### src/rtl/universal_shift_reg_pkg.sv
// Shared definitions for the universal shift register: command encodings,
// FSM state type and a small decode helper.
package universal_shift_reg_pkg;

  localparam logic [2:0] MODE_HOLD = 3'd0;
  localparam logic [2:0] MODE_LOAD = 3'd1;
  localparam logic [2:0] MODE_SHL  = 3'd2;
  localparam logic [2:0] MODE_SHR  = 3'd3;
  localparam logic [2:0] MODE_ROL  = 3'd4;
  localparam logic [2:0] MODE_ROR  = 3'd5;
  localparam logic [2:0] MODE_SHLN = 3'd6;
  localparam logic [2:0] MODE_SHRN = 3'd7;

  typedef enum logic {
    ST_IDLE  = 1'b0,
    ST_SHIFT = 1'b1
  } state_e;

  function automatic logic is_multi(input logic [2:0] mode);
    return (mode == MODE_SHLN) || (mode == MODE_SHRN);
  endfunction

endpackage

### src/rtl/universal_shift_reg_shift_unit.sv
// Combinational one-step shifter: next register value and next serial-out bit
// for a given command. Non-shifting commands pass q and sout through.
module universal_shift_reg_shift_unit #(
  parameter int WIDTH = 7
) (
  input  logic [WIDTH-1:0] i_q,
  input  logic             i_sout,
  input  logic [2:0]       i_mode,
  input  logic             i_sin,
  output logic [WIDTH-1:0] o_q,
  output logic             o_sout
);
  import universal_shift_reg_pkg::*;

  always_comb begin
    o_q    = i_q;
    o_sout = i_sout;
    case (i_mode)
      MODE_SHL: begin
        o_q    = {i_q[WIDTH-2:0], i_sin};
        o_sout = i_q[WIDTH-1];
      end
      MODE_SHR: begin
        o_q    = {i_sin, i_q[WIDTH-1:1]};
        o_sout = i_q[0];
      end
      MODE_ROL: begin
        o_q    = {i_q[WIDTH-2:0], i_q[WIDTH-1]};
        o_sout = i_q[WIDTH-1];
      end
      MODE_ROR: begin
        o_q    = {i_q[0], i_q[WIDTH-1:1]};
        o_sout = i_q[0];
      end
      MODE_SHLN: begin
        o_q    = {i_q[WIDTH-2:0], 1'b0};
        o_sout = i_q[WIDTH-1];
      end
      MODE_SHRN: begin
        o_q    = {1'b0, i_q[WIDTH-1:1]};
        o_sout = i_q[0];
      end
      default: ;
    endcase
  end

endmodule

### src/rtl/universal_shift_reg.sv
// WIDTH-bit register with load, single-bit shift/rotate and multi-cycle shift-by-N.
// state | meaning:  ST_IDLE | accepts commands ;  ST_SHIFT | SHLN/SHRN in progress
module universal_shift_reg #(
  parameter  int WIDTH = 7,
  localparam int SW    = $clog2(WIDTH + 1)
) (
  input  logic             i_clk,
  input  logic             i_reset,
  input  logic             i_en,
  input  logic [2:0]       i_mode,
  input  logic [WIDTH-1:0] i_d,
  input  logic             i_sin,
  input  logic [SW-1:0]    i_shamt,
  output logic [WIDTH-1:0] o_q,
  output logic             o_sout,
  output logic             o_busy,
  output logic             o_done
);
  import universal_shift_reg_pkg::*;

  state_e           r_state, w_state_nxt;
  logic [WIDTH-1:0] r_q, w_q_sh;
  logic             r_sout, w_sout_sh;
  logic             r_done;
  logic             r_dir;
  logic [SW-1:0]    r_cnt, w_n;
  logic [2:0]       w_op;
  logic             w_accept, w_multi;

  assign w_n      = (i_shamt > SW'(WIDTH)) ? SW'(WIDTH) : i_shamt;
  assign w_accept = (r_state == ST_IDLE) && i_en && (i_mode != MODE_HOLD);
  assign w_multi  = is_multi(i_mode);
  // While shifting, the latched direction replaces the (ignored) mode input.
  assign w_op     = (r_state == ST_SHIFT) ? (r_dir ? MODE_SHRN : MODE_SHLN) : i_mode;

  universal_shift_reg_shift_unit #(.WIDTH(WIDTH)) u_shift (
    .i_q    (r_q),
    .i_sout (r_sout),
    .i_mode (w_op),
    .i_sin  (i_sin),
    .o_q    (w_q_sh),
    .o_sout (w_sout_sh)
  );

  always_ff @(posedge i_clk) begin
    if (!i_reset) r_state <= ST_IDLE;
    else          r_state <= w_state_nxt;
  end

  always_comb begin
    w_state_nxt = r_state;
    case (r_state)
      ST_IDLE:  if (w_accept && w_multi && (w_n > SW'(1))) w_state_nxt = ST_SHIFT;
      ST_SHIFT: if (r_cnt == SW'(1)) w_state_nxt = ST_IDLE;
      default:  w_state_nxt = ST_IDLE;
    endcase
  end

  always_comb begin
    o_busy = (r_state == ST_SHIFT);
  end

  always_ff @(posedge i_clk) begin
    if (!i_reset) begin
      r_q    <= '0;
      r_sout <= 1'b0;
      r_done <= 1'b0;
      r_dir  <= 1'b0;
      r_cnt  <= '0;
    end else begin
      r_done <= 1'b0;
      if (r_state == ST_SHIFT) begin
        r_q    <= w_q_sh;
        r_sout <= w_sout_sh;
        r_cnt  <= r_cnt - SW'(1);
        if (r_cnt == SW'(1)) r_done <= 1'b1;
      end else if (w_accept) begin
        if (i_mode == MODE_LOAD) begin
          r_q <= i_d;
        end else if (w_multi) begin
          r_dir <= (i_mode == MODE_SHRN);
          if (w_n != '0) begin
            r_q    <= w_q_sh;
            r_sout <= w_sout_sh;
          end
          // n of 0 or 1 completes on the acceptance edge.
          if (w_n <= SW'(1)) r_done <= 1'b1;
          else               r_cnt  <= w_n - SW'(1);
        end else begin
          r_q    <= w_q_sh;
          r_sout <= w_sout_sh;
        end
      end
    end
  end

  assign o_q    = r_q;
  assign o_sout = r_sout;
  assign o_done = r_done;

endmodule

### config.mk
export PLATFORM = asap7
export DESIGN_NAME = universal_shift_reg
export DESIGN_NICKNAME = d
export VERILOG_FILES = /design/src/rtl/universal_shift_reg_pkg.sv /design/src/rtl/universal_shift_reg_shift_unit.sv /design/src/rtl/universal_shift_reg.sv
export SDC_FILE = /design/constraint.sdc
export NUM_CORES = 1
export LEC_CHECK = 0
export ABC_AREA = 1
export BUFFER_PORTS_ARGS = -buffer_cell BUFx2_ASAP7_75t_R
export CAP_MARGIN = 20
export CORE_MARGIN = 1.2
export CORE_UTILIZATION = 34
export CORNER = WC
export DETAILED_ROUTE_END_ITERATION = 12
export PLACE_DENSITY_LB_ADDON = 0.08
export SLEW_MARGIN = 20
export SYNTH_ARGS = -nofsm -noshare
export SYNTH_HDL_FRONTEND = slang
export SYNTH_HIERARCHICAL = 1
export SYNTH_MINIMUM_KEEP_SIZE = 0
export SYNTH_SLANG_ARGS = --single-unit
### constraint.sdc
# times in ps, capacitances in fF
create_clock -name i_clk -period 490 [get_ports i_clk]
set_input_delay 24.5 -clock i_clk [delete_from_list [all_inputs] [get_ports i_clk]]
set_output_delay 24.5 -clock i_clk [all_outputs]
set_load 2 [all_outputs]
==> results of run 1 <==
## state kept, by name, summed over array words and instances (netlist names)
signal and cells:
r_cnt 3, o_done 1, o_busy 1, o_q 7, r_dir 1, o_sout 1
## per-layer routing
metal  share of wire  vias up  track usage
M7                 0        -            0
M6                 0        0            0
M5             0.015        0       0.0122
M4             0.058        9       0.0181
M3              0.51       45        0.108
M2              0.41      759        0.105
M1                 -      611            -
## cells in the final DEF (no fill, tap or decap), types with 3 or more instances in the layout
cell type	n
AND2x2_ASAP7_75t_R	18
AOI211x1_ASAP7_75t_R	5
AOI21x1_ASAP7_75t_R	8
BUFx2_ASAP7_75t_R	31
DFFHQNx1_ASAP7_75t_R	14
INVx1_ASAP7_75t_R	27
NAND2x1_ASAP7_75t_R	27
NAND2x2_ASAP7_75t_R	3
NAND3x1_ASAP7_75t_R	8
NOR2x1_ASAP7_75t_R	24
NOR2x2_ASAP7_75t_R	5
OA21x2_ASAP7_75t_R	5
OAI21x1_ASAP7_75t_R	16
OR2x2_ASAP7_75t_R	3
## worst reg2reg max path: stages, from the launching register on
cell	delay, ps
DFFHQNx1_ASAP7_75t_R	96
INVx2_ASAP7_75t_R	31
OR2x4_ASAP7_75t_R	66
NOR2x2_ASAP7_75t_R	38
NOR2x2_ASAP7_75t_R	44
INVx4_ASAP7_75t_R	23
NOR2x2_ASAP7_75t_R	21
NOR2x2_ASAP7_75t_R	16
NAND2x1_ASAP7_75t_R	16
NAND2x1_ASAP7_75t_R	23
OAI21x1_ASAP7_75t_R	18
NOR2x1_ASAP7_75t_R	18
## per-stage QoR
step / power, mW / cell area (sq um) / instances / worst slack [ps] / hold slack (ps)
after global placement: 0.0700 / 23.1 / 258 / 69.3 / 89.4
after global routing: 0.0898 / 23.4 / 262 / 45.3 / 8.85
after floorplan: 0.0645 / 20.4 / 182 / 4.11 / 47.9
final: 0.0863 / 23.4 / 262 / 65.2 / 10.1
after detailed placement: 0.0701 / 23.1 / 258 / 63.4 / 89.9
after CTS: 0.0868 / 23.4 / 262 / 62.1 / 11.0
## worst max path at each step
stage               depth (start not counted)     end  slack, ps  startpoint
floorplan                                  13  o_q[0]          4      o_busy
global placement                           11  o_q[0]         69      o_busy
detailed placement                         11  o_q[0]         63      o_busy
CTS                                        11  o_q[0]         62      o_busy
global route                                9  o_q[5]         45      o_busy
finish                                     11  o_q[0]         65      o_busy
## where the power goes
part	total, mW	switching [mW]	internal (mW)	leakage, nW
logic	0.0378	0.0226	0.0151	196
clock network	0.0175	0.00972	0.00780	4.71
registers	0.0310	0.00126	0.0297	38.1
## final cells by class
type                            count  share of cell area
Clock buffer                        4              0.0143
Inverter                           30              0.0591
Multi-Input combinational cell    130               0.596
Timing Repair Buffer               28              0.0871
Tap cell                           56              0.0697
Sequential cell                    14               0.174
## cell families (layout without fill, tap and decap cells)
kind of cell,count (synthesis),count (layout),synth area share
AOI/OAI and AO/OA,38,38,0.230
xor gates and xnor gates,1,1,0.00787
DFF,14,14,0.200
buffers and inverters,38,62,0.115
and+or+nand+nor,91,91,0.447
==> results_tabular.tex, run 1 <==
\begin{tabular}{lr}
\hline
Metric & Value \\
\hline
\multicolumn{2}{l}{\textbf{Synth}} \\
\quad Most used standard cells in the synthesized netlist & 27 x INVx1\_ASAP7\_75t\_R, 27 x NAND2x1\_ASAP7\_75t\_R, 24 x NOR2x1\_ASAP7\_75t\_R, 18 x AND2x2\_ASAP7\_75t\_R, 16 x OAI21x1\_ASAP7\_75t\_R \\
\quad Ys flop type & DFFHQNx1\_ASAP7\_75t\_R \\
\quad Netlist area before placement & 20.4 sq um \\
\quad Dominant cell type by area after synthesis & DFFHQNx1\_ASAP7\_75t\_R \\
\quad Synth async-reset ratio & 0 \\
\quad Gate Count Post-Synth & 182 \\
\quad Total number of yosys warnings & 33 \\
\quad Count of state elements after synthesis & 14 \\
\quad Fraction of synthesized cell area taken by the top area cell type & 0.200 \\
\quad Register area share after synthesis & 0.200 \\
\quad Dominant cells by area after synthesis & DFFHQNx1\_ASAP7\_75t\_R 20\%, NAND2x1\_ASAP7\_75t\_R 12\%, NOR2x1\_ASAP7\_75t\_R 10\% \\
\quad Post-synthesis area per instance & $\sim$0.11 sq um \\
\quad Post-Syn Nets & 199 \\
\quad Synth unique cells & 25 \\
\multicolumn{2}{l}{\textbf{Worst setup path}} \\
\quad Arrival @ worst endpoint & 473 ps \\
\quad Family with the most delay on the worst path & simple AND/OR/NAND/NOR gates \\
\quad CP max stage cell & DFFHQNx1\_ASAP7\_75t\_R \\
\quad R2R Setup Slk & 65 ps \\
\quad Kind of start point of the critical path & register \\
\quad Slowest Stage Delay on Critical Path & 96 ps \\
\quad Critical path buffer and inverter count & 2 \\
\quad Critical path start-end classification & reg2reg \\
\quad Endpoint of the worst-slack reg-to-reg timing path & o\_q[0] \\
\quad Worst setup EP type & register \\
\quad Critical-path cell list & INVx2 -> OR2x4 -> NOR2x2 -> NOR2x2 -> INVx4 -> NOR2x2 -> NOR2x2 -> NAND2x1 -> NAND2x1 -> OAI21x1 -> NOR2x1 \\
\quad Data required time of the critical path & roughly 540 ps \\
\quad Maximum fanout count along the critical path & 7 \\
\quad Path depth of the worst reg2reg path & 11 \\
\quad Crit-path most repeated cell & NOR2x2\_ASAP7\_75t\_R \\
\quad Origin of the critical flop-to-flop path & o\_busy \\
\multicolumn{2}{l}{\textbf{Drt}} \\
\quad M2 WL & roughly 160 um \\
\quad Number of remaining DRC errors & 0 \\
\quad Post-detailed-route wirelength per cell & 1.50 um \\
\quad Total wirelength of the detailed-routed design & 394 um \\
\quad Wire length on M4 & 23 um \\
\quad Antenna-violating nets left & 0 \\
\quad Iteration count of the initial detailed-routing pass & 2 \\
\quad Routed wl M3 & 200 um \\
\quad DRT iter0 DRCs & 18 \\
\quad Per-cell via count in the routed design & 5.44 \\
\quad Via Count & 1,424 \\
\multicolumn{2}{l}{\textbf{CTS}} \\
\quad Number of clock sinks seen by CTS & 14 \\
\quad Clock-pin slew on the worst setup and hold paths & 48 ps \\
\quad Number of H-tree levels & 1 \\
\quad Buffers inserted during post-CTS setup optimization & 0 \\
\quad TritonCTS clock tree & built \\
\quad Cts repair resizes & 0 \\
\quad Root buffer selected by CTS & BUFx2\_ASAP7\_75t\_R \\
\quad Hold\_buf cts & 0 \\
\quad Longest Clk Path Bufs & 2 \\
\quad Clock insertion delay at the later pin of the skew report & 66 ps \\
\quad Number of buffers added by the clock tree synthesis step & 3 \\
\multicolumn{2}{l}{\textbf{Finish}} \\
\quad Core occupancy in the finished layout & 0.404 \\
\quad Number of diodes & 0 \\
\quad Count of filler cells inserted in the layout & 335 \\
\quad Synth-to-Final Area Change & 14.9\% \\
\quad Multi-input combinational cell area & 14.0 sq um \\
\quad Sequential cell area & 4.08 sq um \\
\quad Layout Nets & 224 \\
\quad Ratio of cells with drive above 1 in the final layout & 0.350 \\
\multicolumn{2}{l}{\textbf{Job}} \\
\quad Number of maximum-capacitance constraint violations & 0 \\
\multicolumn{2}{l}{\textbf{Die}} \\
\quad Initial standard-cell utilization of the core & 0.352 \\
\quad Count of standard-cell rows & 28 \\
\quad Die Width & 10.1 um \\
\quad Num ports & 27 \\
\quad Chip height & 10.1 um \\
\quad Core footprint & between 50 and 60 sq um \\
\quad Die Outline Area & 103 sq um \\
\multicolumn{2}{l}{\textbf{Timing}} \\
\quad RSZ-0062 raised after global routing & no \\
\quad Total Negative Setup Slacks & 0 ps \\
\quad \# setup viols final & 0 \\
\quad Min cycle time layout & 425 ps \\
\quad Post-Route Skew & 7.04 ps \\
\quad Worst relative slew slack & 0.655 \\
\quad F\_max & about 2.4 GHz \\
\quad Final critical-path share of the clock period & 0.867 \\
\quad Final max-slew violation count & 0 \\
\quad Count of final hold-check violations & 0 \\
\quad Slew at the pin closest to its max-slew limit & 110 ps \\
\multicolumn{2}{l}{\textbf{Power and ir drop}} \\
\quad Leakage & 238 nW \\
\quad IR drop worst, VDD & 0.741 mV \\
\quad Cell Pwr Density & 3680 mW/mm\^{}2 \\
\multicolumn{2}{l}{\textbf{Min path}} \\
\quad End point of the worst hold path & o\_q[5] \\
\quad Number of instances on the worst hold path & 3 \\
\quad Hold Path Origin & i\_reset \\
\quad Worst min path class & in2reg \\
\multicolumn{2}{l}{\textbf{Placed design}} \\
\quad Sum of net half-perimeters after detailed placement & roughly 330 um \\
\quad Number of port buffers & 26 \\
\quad Final GP Congestion & 0.536 \\
\multicolumn{2}{l}{\textbf{Global route}} \\
\quad First-pass GRT wire length & 657 um \\
\quad Aggregate global-route resource usage & 0.0507 \\
\quad Largest net degree at the start of global routing & 15 \\
\quad Number of global-route vias before repair & 1,471 \\
\quad Global route overflow & 0 \\
\multicolumn{2}{l}{\textbf{Run status}} \\
\quad Outcome & completed \\
\hline
\end{tabular}
No activity file was read; power rests on OpenSTA's default activity.
==> run 2: changes to the inputs <==
- CORE_MARGIN: 1.2 -> default
- clock period: 490 -> 450 ps (I/O delays scaled with it)
==> run 2 against run 1 <==
  * Final cell count up 0.38%
  * Clock power is 7% higher
  * Global-route usage rose by 0.20 points
  * Clock skew shrank 0.92 ps
  * Sequential share of layout area fell by 0.15 points
  * Sequential power up 9.0%
  * Largest cell class unchanged
  * Highest routed layer unchanged
==> results_tabular.tex, run 2 (synthesis gave the netlist of run 1 again) <==
\begin{tabular}{lr}
\hline
Metric & Value \\
\hline
\multicolumn{2}{l}{\textbf{Drt}} \\
\quad Number of remaining DRC errors & 0 \\
\quad Antenna-violating nets left & 0 \\
\quad DRT iter0 DRCs & 37 \\
\quad Total wirelength of the detailed-routed design & 378 um \\
\quad Per-cell via count in the routed design & 5.35 \\
\quad Iteration count of the initial detailed-routing pass & 2 \\
\quad Via Count & 1,406 \\
\quad Post-detailed-route wirelength per cell & 1.44 um \\
\multicolumn{2}{l}{\textbf{Global route}} \\
\quad Global route overflow & 0 \\
\quad Most heavily used metal layer in global routing & M2 \\
\quad M2 track demand over resource in global routing & 0.112 \\
\quad Number of global-route vias before repair & roughly 1,400 \\
\quad Aggregate global-route resource usage & 0.0527 \\
\quad GR Layer Usage M4 & 0.0236 \\
\quad Largest net degree at the start of global routing & 15 \\
\quad GRT M3 Usage & 0.110 \\
\quad First-pass GRT wire length & approximately 660 um \\
\multicolumn{2}{l}{\textbf{Die}} \\
\quad Count of standard-cell rows & 28 \\
\quad Die Outline Area & approximately 95 sq um \\
\quad Num ports & 27 \\
\quad Initial standard-cell utilization of the core & 0.352 \\
\quad Core footprint & around 58 sq um \\
\quad Die Width & 9.74 um \\
\quad Chip height & 9.74 um \\
\multicolumn{2}{l}{\textbf{Min path}} \\
\quad Worst min path class & in2reg \\
\multicolumn{2}{l}{\textbf{Worst setup path}} \\
\quad Slowest Stage Delay on Critical Path & 112 ps \\
\quad Critical-path cell list & AND2x2 -> AO21x2 -> OAI21x1 -> NOR2x1 -> AOI211x1 -> NAND2x1 -> NAND2x1 -> OAI21x1 -> NOR2x1 \\
\quad Arrival @ worst endpoint & 467 ps \\
\quad Kind of start point of the critical path & register \\
\quad Maximum fanout count along the critical path & 6 \\
\quad Data required time of the critical path & 496 ps \\
\quad Critical path start-end classification & reg2reg \\
\quad Worst setup EP type & register \\
\quad R2R Setup Slk & 28 ps \\
\quad CP max stage cell & DFFHQNx1\_ASAP7\_75t\_R \\
\multicolumn{2}{l}{\textbf{Timing}} \\
\quad Slew at the pin closest to its max-slew limit & $\sim$110 ps \\
\quad Count of final hold-check violations & 0 \\
\quad \# setup viols final & 0 \\
\quad Worst setup slack after layout & 28.3 ps \\
\quad Min cycle time layout & 422 ps \\
\quad Final critical-path share of the clock period & 0.937 \\
\quad Worst relative slew slack & 0.668 \\
\quad Post-Route Skew & 6.11 ps \\
\quad RSZ-0062 raised after global routing & no \\
\quad F\_max & 2.37 GHz \\
\quad Final max-slew violation count & 0 \\
\multicolumn{2}{l}{\textbf{CTS}} \\
\quad TritonCTS clock tree & built \\
\quad Longest Clk Path Bufs & 2 \\
\quad Number of buffers added by the clock tree synthesis step & 3 \\
\quad Clock insertion delay at the later pin of the skew report & 65 ps \\
\quad Hold\_buf cts & 0 \\
\quad Number of H-tree levels & 1 \\
\quad Root buffer selected by CTS & BUFx2\_ASAP7\_75t\_R \\
\quad Number of clock sinks seen by CTS & 14 \\
\quad Clock-pin slew on the worst setup and hold paths & 42 ps \\
\multicolumn{2}{l}{\textbf{Finish}} \\
\quad Synth-to-Final Area Change & 16.0\% \\
\quad Commonest non-fill, non-tap cells in the layout & 32 x BUFx2\_ASAP7\_75t\_R, 27 x INVx1\_ASAP7\_75t\_R, 27 x NAND2x1\_ASAP7\_75t\_R \\
\quad Most common cell after layout, fill and taps aside & BUFx2\_ASAP7\_75t\_R \\
\quad Fin area & 23.6 sq um \\
\quad Number of diodes & 0 \\
\quad Layout Nets & 225 \\
\quad Flip-flop count of the largest register after layout & 7 \\
\quad Ratio of cells with drive above 1 in the final layout & 0.357 \\
\multicolumn{2}{l}{\textbf{Run status}} \\
\quad Outcome & completed \\
\multicolumn{2}{l}{\textbf{Placed design}} \\
\quad Number of port buffers & 26 \\
\quad Sum of net half-perimeters after detailed placement & 322 um \\
\quad Final GP Congestion & 0.579 \\
\quad Minimum setup slack after placement & approximately 16 ps \\
\quad Cell area reported after detailed placement & 23.2 sq um \\
\multicolumn{2}{l}{\textbf{Power and ir drop}} \\
\quad IR drop worst, VDD & 1.20 mV \\
\quad Leakage & 245 nW \\
\quad Cell Pwr Density & 3980 mW/mm\^{}2 \\
\quad Post-layout total power & 94.0 uW \\
\multicolumn{2}{l}{\textbf{Job}} \\
\quad Number of maximum-capacitance constraint violations & 0 \\
\hline
\end{tabular}
## run 2: cell count changes in the layout (fill, tap and decap cells not counted)
cell | previous run | this run
OR2x6_ASAP7_75t_R | 0 | 1
BUFx2_ASAP7_75t_R | 31 | 32
INVx6_ASAP7_75t_R | 0 | 1
OR2x4_ASAP7_75t_R | 1 | 0
INVx2_ASAP7_75t_R | 2 | 1
AO21x2_ASAP7_75t_R | 0 | 1
AO21x1_ASAP7_75t_R | 1 | 0
## run 2: repair_timing
| action | CTS | global route |
|---|---|---|
| setup buffers | 0 | 1 |
| gates resized for setup | 0 | 1 |
| endpoints found under the hold margin | 0 | 0 |
| setup endpoints to repair | 0 | 5 |
## run 2: final timing paths
kind | start | endpoint | depth (start not counted)
worst max-delay path | o_busy | o_q[2] | 9
worst min-delay path | i_en | o_sout | 4
worst max register to register | o_busy | o_q[2] | 9
worst min register to register | o_q[0] | o_q[0] | 2
## run 2: area by class of cell
| cell class | instances | area, sq um |
|---|---|---|
| clock buffers | 4 | 0.335 |
| fillers | 345 | 34.3 |
| flip-flops and latches | 14 | 4.08 |
| multi-input cells | 130 | 14.0 |
| well taps | 56 | 1.63 |
| inverters | 30 | 1.44 |
| repair buffers | 29 | 2.11 |
## run 2: worst max-delay path: cells and delay by family, from the launching register on
kind	cells	cell delay [ps]
DFF	1	112
and+or+nand+nor	5	148
AOI/OAI and AO/OA	4	142
## run 2: metal layers
layer / wire, um / vias up
M7: 0 / -
M6: 0 / 0
M5: 7 / 0
M4: 27 / 12
M3: 187 / 56
M2: 156 / 725
M1: - / 613
## run 2: power breakdown
group / switching, mW / leakage [nW] / internal, mW
clock network: 0.0104 / 4.71 / 0.00849
registers: 0.00145 / 38.1 / 0.0323
logic: 0.0244 / 202 / 0.0168
## run 2: per-stage QoR
stage	utilization	setup TNS (ps)	instances	hold WS, ps
2_1_floorplan	-	-6.32	182	45.9
3_3_place_gp	0.400	0	258	87.1
3_5_place_dp	0.400	0	258	87.8
4_1_cts	0.406	0	262	8.96
5_1_grt	0.408	0	263	7.71
6_report	0.408	0	263	10.5
==> run 3: changes to the inputs <==
- clock period: 450 -> 410 ps (I/O delays scaled with it)
==> run 3 against run 2 <==
  * Utilization rose by 1.3 points
  * Global-route usage rose by 0.18 points
  * The run now ends with setup timing unresolved
  * Largest cell class unchanged
  * First-iteration DRC count fell by 76%
  * Critical endpoint is now o_q[4]
  * Routed wire length rose by 5.8%
  * Combinational power rose by 15%
  * Clock-buffer cell count did not move
  * Die area did not move
  * Sequential share of layout area fell by 0.53 points
  * Power rose by 12%
  * Setup slack got worse by 28 ps
  * Via count rose by 3.1%
  * Final area rose by 3.1%
==> results_tabular.tex, run 3 (synthesis gave the netlist of run 1 again) <==
\begin{tabular}{lr}
\hline
Metric & Value \\
\hline
\multicolumn{2}{l}{\textbf{Run status}} \\
\quad Outcome & complete, but fails checks \\
\quad Violated checks & setup timing \\
\multicolumn{2}{l}{\textbf{Worst setup path}} \\
\quad Worst setup EP type & register \\
\quad R2R Setup Slk & -0.2 ps \\
\quad Critical path start-end classification & reg2reg \\
\quad Maximum fanout count along the critical path & 6 \\
\quad Data required time of the critical path & between 400 and 500 ps \\
\quad Origin of the critical flop-to-flop path & o\_busy \\
\quad Arrival @ worst endpoint & 456 ps \\
\quad Endpoint of the worst-slack reg-to-reg timing path & o\_q[4] \\
\quad Kind of start point of the critical path & register \\
\quad Crit path to & o\_q[4] \\
\quad Path depth of the worst reg2reg path & 10 \\
\quad Worst setup path startpoint & o\_busy \\
\multicolumn{2}{l}{\textbf{Power and ir drop}} \\
\quad Sequential group share of total power & 0.351 \\
\quad Cell-internal power & 64.7 uW \\
\quad Cell Pwr Density & 4320 mW/mm\^{}2 \\
\quad Clock Power Share & 0.198 \\
\quad Net switching power & 40.4 uW \\
\quad Leakage & 260 nW \\
\quad Switching Share & 0.384 \\
\quad Fraction of power consumed by combinational cells & 0.451 \\
\quad IR drop worst, VDD & 1.06 mV \\
\quad Post-layout total power & 105 uW \\
\multicolumn{2}{l}{\textbf{Global route}} \\
\quad Number of global-route vias before repair & 1,427 \\
\quad First-pass GRT wire length & 672 um \\
\quad Largest net degree at the start of global routing & 15 \\
\quad Aggregate global-route resource usage & 0.0545 \\
\quad Global route overflow & 0 \\
\multicolumn{2}{l}{\textbf{Die}} \\
\quad Die Outline Area & approximately 95 sq um \\
\quad Count of standard-cell rows & 28 \\
\quad Initial standard-cell utilization of the core & 0.352 \\
\quad Chip height & 9.74 um \\
\quad Core footprint & 58.0 sq um \\
\quad Num ports & 27 \\
\quad Die Width & 9.74 um \\
\multicolumn{2}{l}{\textbf{Timing}} \\
\quad Final critical-path share of the clock period & 1.00 \\
\quad Count of final hold-check violations & 0 \\
\quad Final max-slew violation count & 0 \\
\quad \# setup viols final & 1 \\
\quad Post-Route Skew & approximately 6 ps \\
\quad Worst hold slack across all endpoints & between 7 and 8 ps \\
\quad RSZ-0062 raised after global routing & yes \\
\quad Slew at the pin closest to its max-slew limit & 106 ps \\
\quad Worst setup slack after layout & -0.177 ps \\
\quad Worst relative slew slack & 0.670 \\
\quad F\_max & 2.44 GHz \\
\quad Min cycle time layout & 410 ps \\
\multicolumn{2}{l}{\textbf{Placed design}} \\
\quad Sum of net half-perimeters after detailed placement & between 300 and 400 um \\
\quad Final GP Congestion & 0.525 \\
\quad Cell area reported after detailed placement & 23.7 sq um \\
\quad Number of port buffers & 26 \\
\quad Minimum setup slack after placement & -9.35 ps \\
\multicolumn{2}{l}{\textbf{Job}} \\
\quad Number of maximum-capacitance constraint violations & 0 \\
\multicolumn{2}{l}{\textbf{Drt}} \\
\quad Post-detailed-route wirelength per cell & between 1 and 1.5 um \\
\quad Number of remaining DRC errors & 0 \\
\quad M2 WL & 173 um \\
\quad Routed wl M3 & 196 um \\
\quad Iteration count of the initial detailed-routing pass & 2 \\
\quad DRT iter0 DRCs & 9 \\
\quad Total wirelength of the detailed-routed design & 400 um \\
\quad Wire length on M4 & 24 um \\
\quad Antenna-violating nets left & 0 \\
\quad Via Count & 1,449 \\
\quad Per-cell via count in the routed design & 5.37 \\
\multicolumn{2}{l}{\textbf{Finish}} \\
\quad Core occupancy in the finished layout & 0.421 \\
\quad Fin area & 24.4 sq um \\
\quad Number of diodes & 0 \\
\quad Layout Nets & 232 \\
\quad Commonest non-fill, non-tap cells in the layout & 34 x BUFx2\_ASAP7\_75t\_R, 27 x INVx1\_ASAP7\_75t\_R, 27 x NAND2x1\_ASAP7\_75t\_R \\
\quad Synth-to-Final Area Change & 19.6\% \\
\quad Flip-flop count of the largest register after layout & 7 \\
\quad Most common cell after layout, fill and taps aside & BUFx2\_ASAP7\_75t\_R \\
\quad Ratio of cells with drive above 1 in the final layout & 0.379 \\
\multicolumn{2}{l}{\textbf{CTS}} \\
\quad Number of buffers added by the clock tree synthesis step & 3 \\
\quad Clock-pin slew on the worst setup and hold paths & $\sim$43 ps \\
\quad Longest Clk Path Bufs & 2 \\
\quad Number of H-tree levels & 1 \\
\quad Clock insertion delay at the later pin of the skew report & about 66 ps \\
\quad Root buffer selected by CTS & BUFx2\_ASAP7\_75t\_R \\
\quad Number of clock sinks seen by CTS & 14 \\
\quad TritonCTS clock tree & built \\
\multicolumn{2}{l}{\textbf{Min path}} \\
\quad Worst min path class & in2reg \\
\hline
\end{tabular}
==> run 3: cell count changes in the layout (fill, tap and decap cells not counted) <==
cell,previous run,this run
INVx2_ASAP7_75t_R,1,0
OR2x6_ASAP7_75t_R,1,2
OR2x2_ASAP7_75t_R,3,2
BUFx6f_ASAP7_75t_R,0,1
BUFx2_ASAP7_75t_R,32,34
INVx3_ASAP7_75t_R,0,1
BUFx3_ASAP7_75t_R,0,4
==> run 3: routing by layer <==
metal	vias up	global-route usage	part of all wire
M5	0	0.00880	0.013
M2	766	0.122	0.43
M1	627	-	-
M3	46	0.110	0.49
M4	10	0.0224	0.060
M7	-	0	0
M6	0	0	0
==> run 3: per-stage QoR <==
stage,std cells,setup TNS [ps]
floorplan,182,-215
global placement,264,-13.8
detailed placement,264,-32.0
CTS,268,0
global route,270,-86.6
finish,270,-0.177
==> run 3: worst max-delay path, cell delays in order, from the launching register on <==
cell,delay (ps)
DFFHQNx1_ASAP7_75t_R,92
BUFx3_ASAP7_75t_R,39
INVx6_ASAP7_75t_R,13
OR2x6_ASAP7_75t_R,43
OAI21x1_ASAP7_75t_R,57
NOR2x1_ASAP7_75t_R,34
AOI211x1_ASAP7_75t_R,32
NAND2x1_ASAP7_75t_R,21
NAND2x1_ASAP7_75t_R,23
OAI21x1_ASAP7_75t_R,18
NOR2x1_ASAP7_75t_R,19
==> run 3: area by class of cell <==
class                      count  area [sq um]
clock buffer                   4         0.335
fill                         338          33.6
inverter                      30          1.46
multi-input combinational    130          14.1
sequential                    14          4.08
tap                           56          1.63
timing repair buffer          36          2.76
==> run 3: power by group through the flow <==
stage          clock network, mW  registers (mW)  logic, mW
3_3_place_gp                   0          0.0383     0.0467
4_1_cts                   0.0214          0.0370     0.0474
5_1_grt                   0.0225          0.0371     0.0504
6_report                  0.0209          0.0369     0.0475
2_1_floorplan                  0          0.0382     0.0398
3_5_place_dp                   0          0.0382     0.0470
==> run 3: worst min path at each step <==
stage	depth (start not counted)	to	slack, ps	startpoint
floorplan	2	r_cnt[1]	44	i_reset
CTS	2	r_dir	6	i_mode[0]
detailed placement	2	r_dir	85	i_mode[0]
global route	2	r_dir	4	i_mode[0]
global placement	4	o_sout	85	i_en
finish	2	r_dir	8	i_mode[0]
==> run 3: what timing repair did <==
action	CTS	global route
pin swaps	3	3
resized for setup	2	2
setup endpoints to repair	6	7
endpoints found under the hold margin	0	0
hold buffers	0	0
setup buffers	0	2
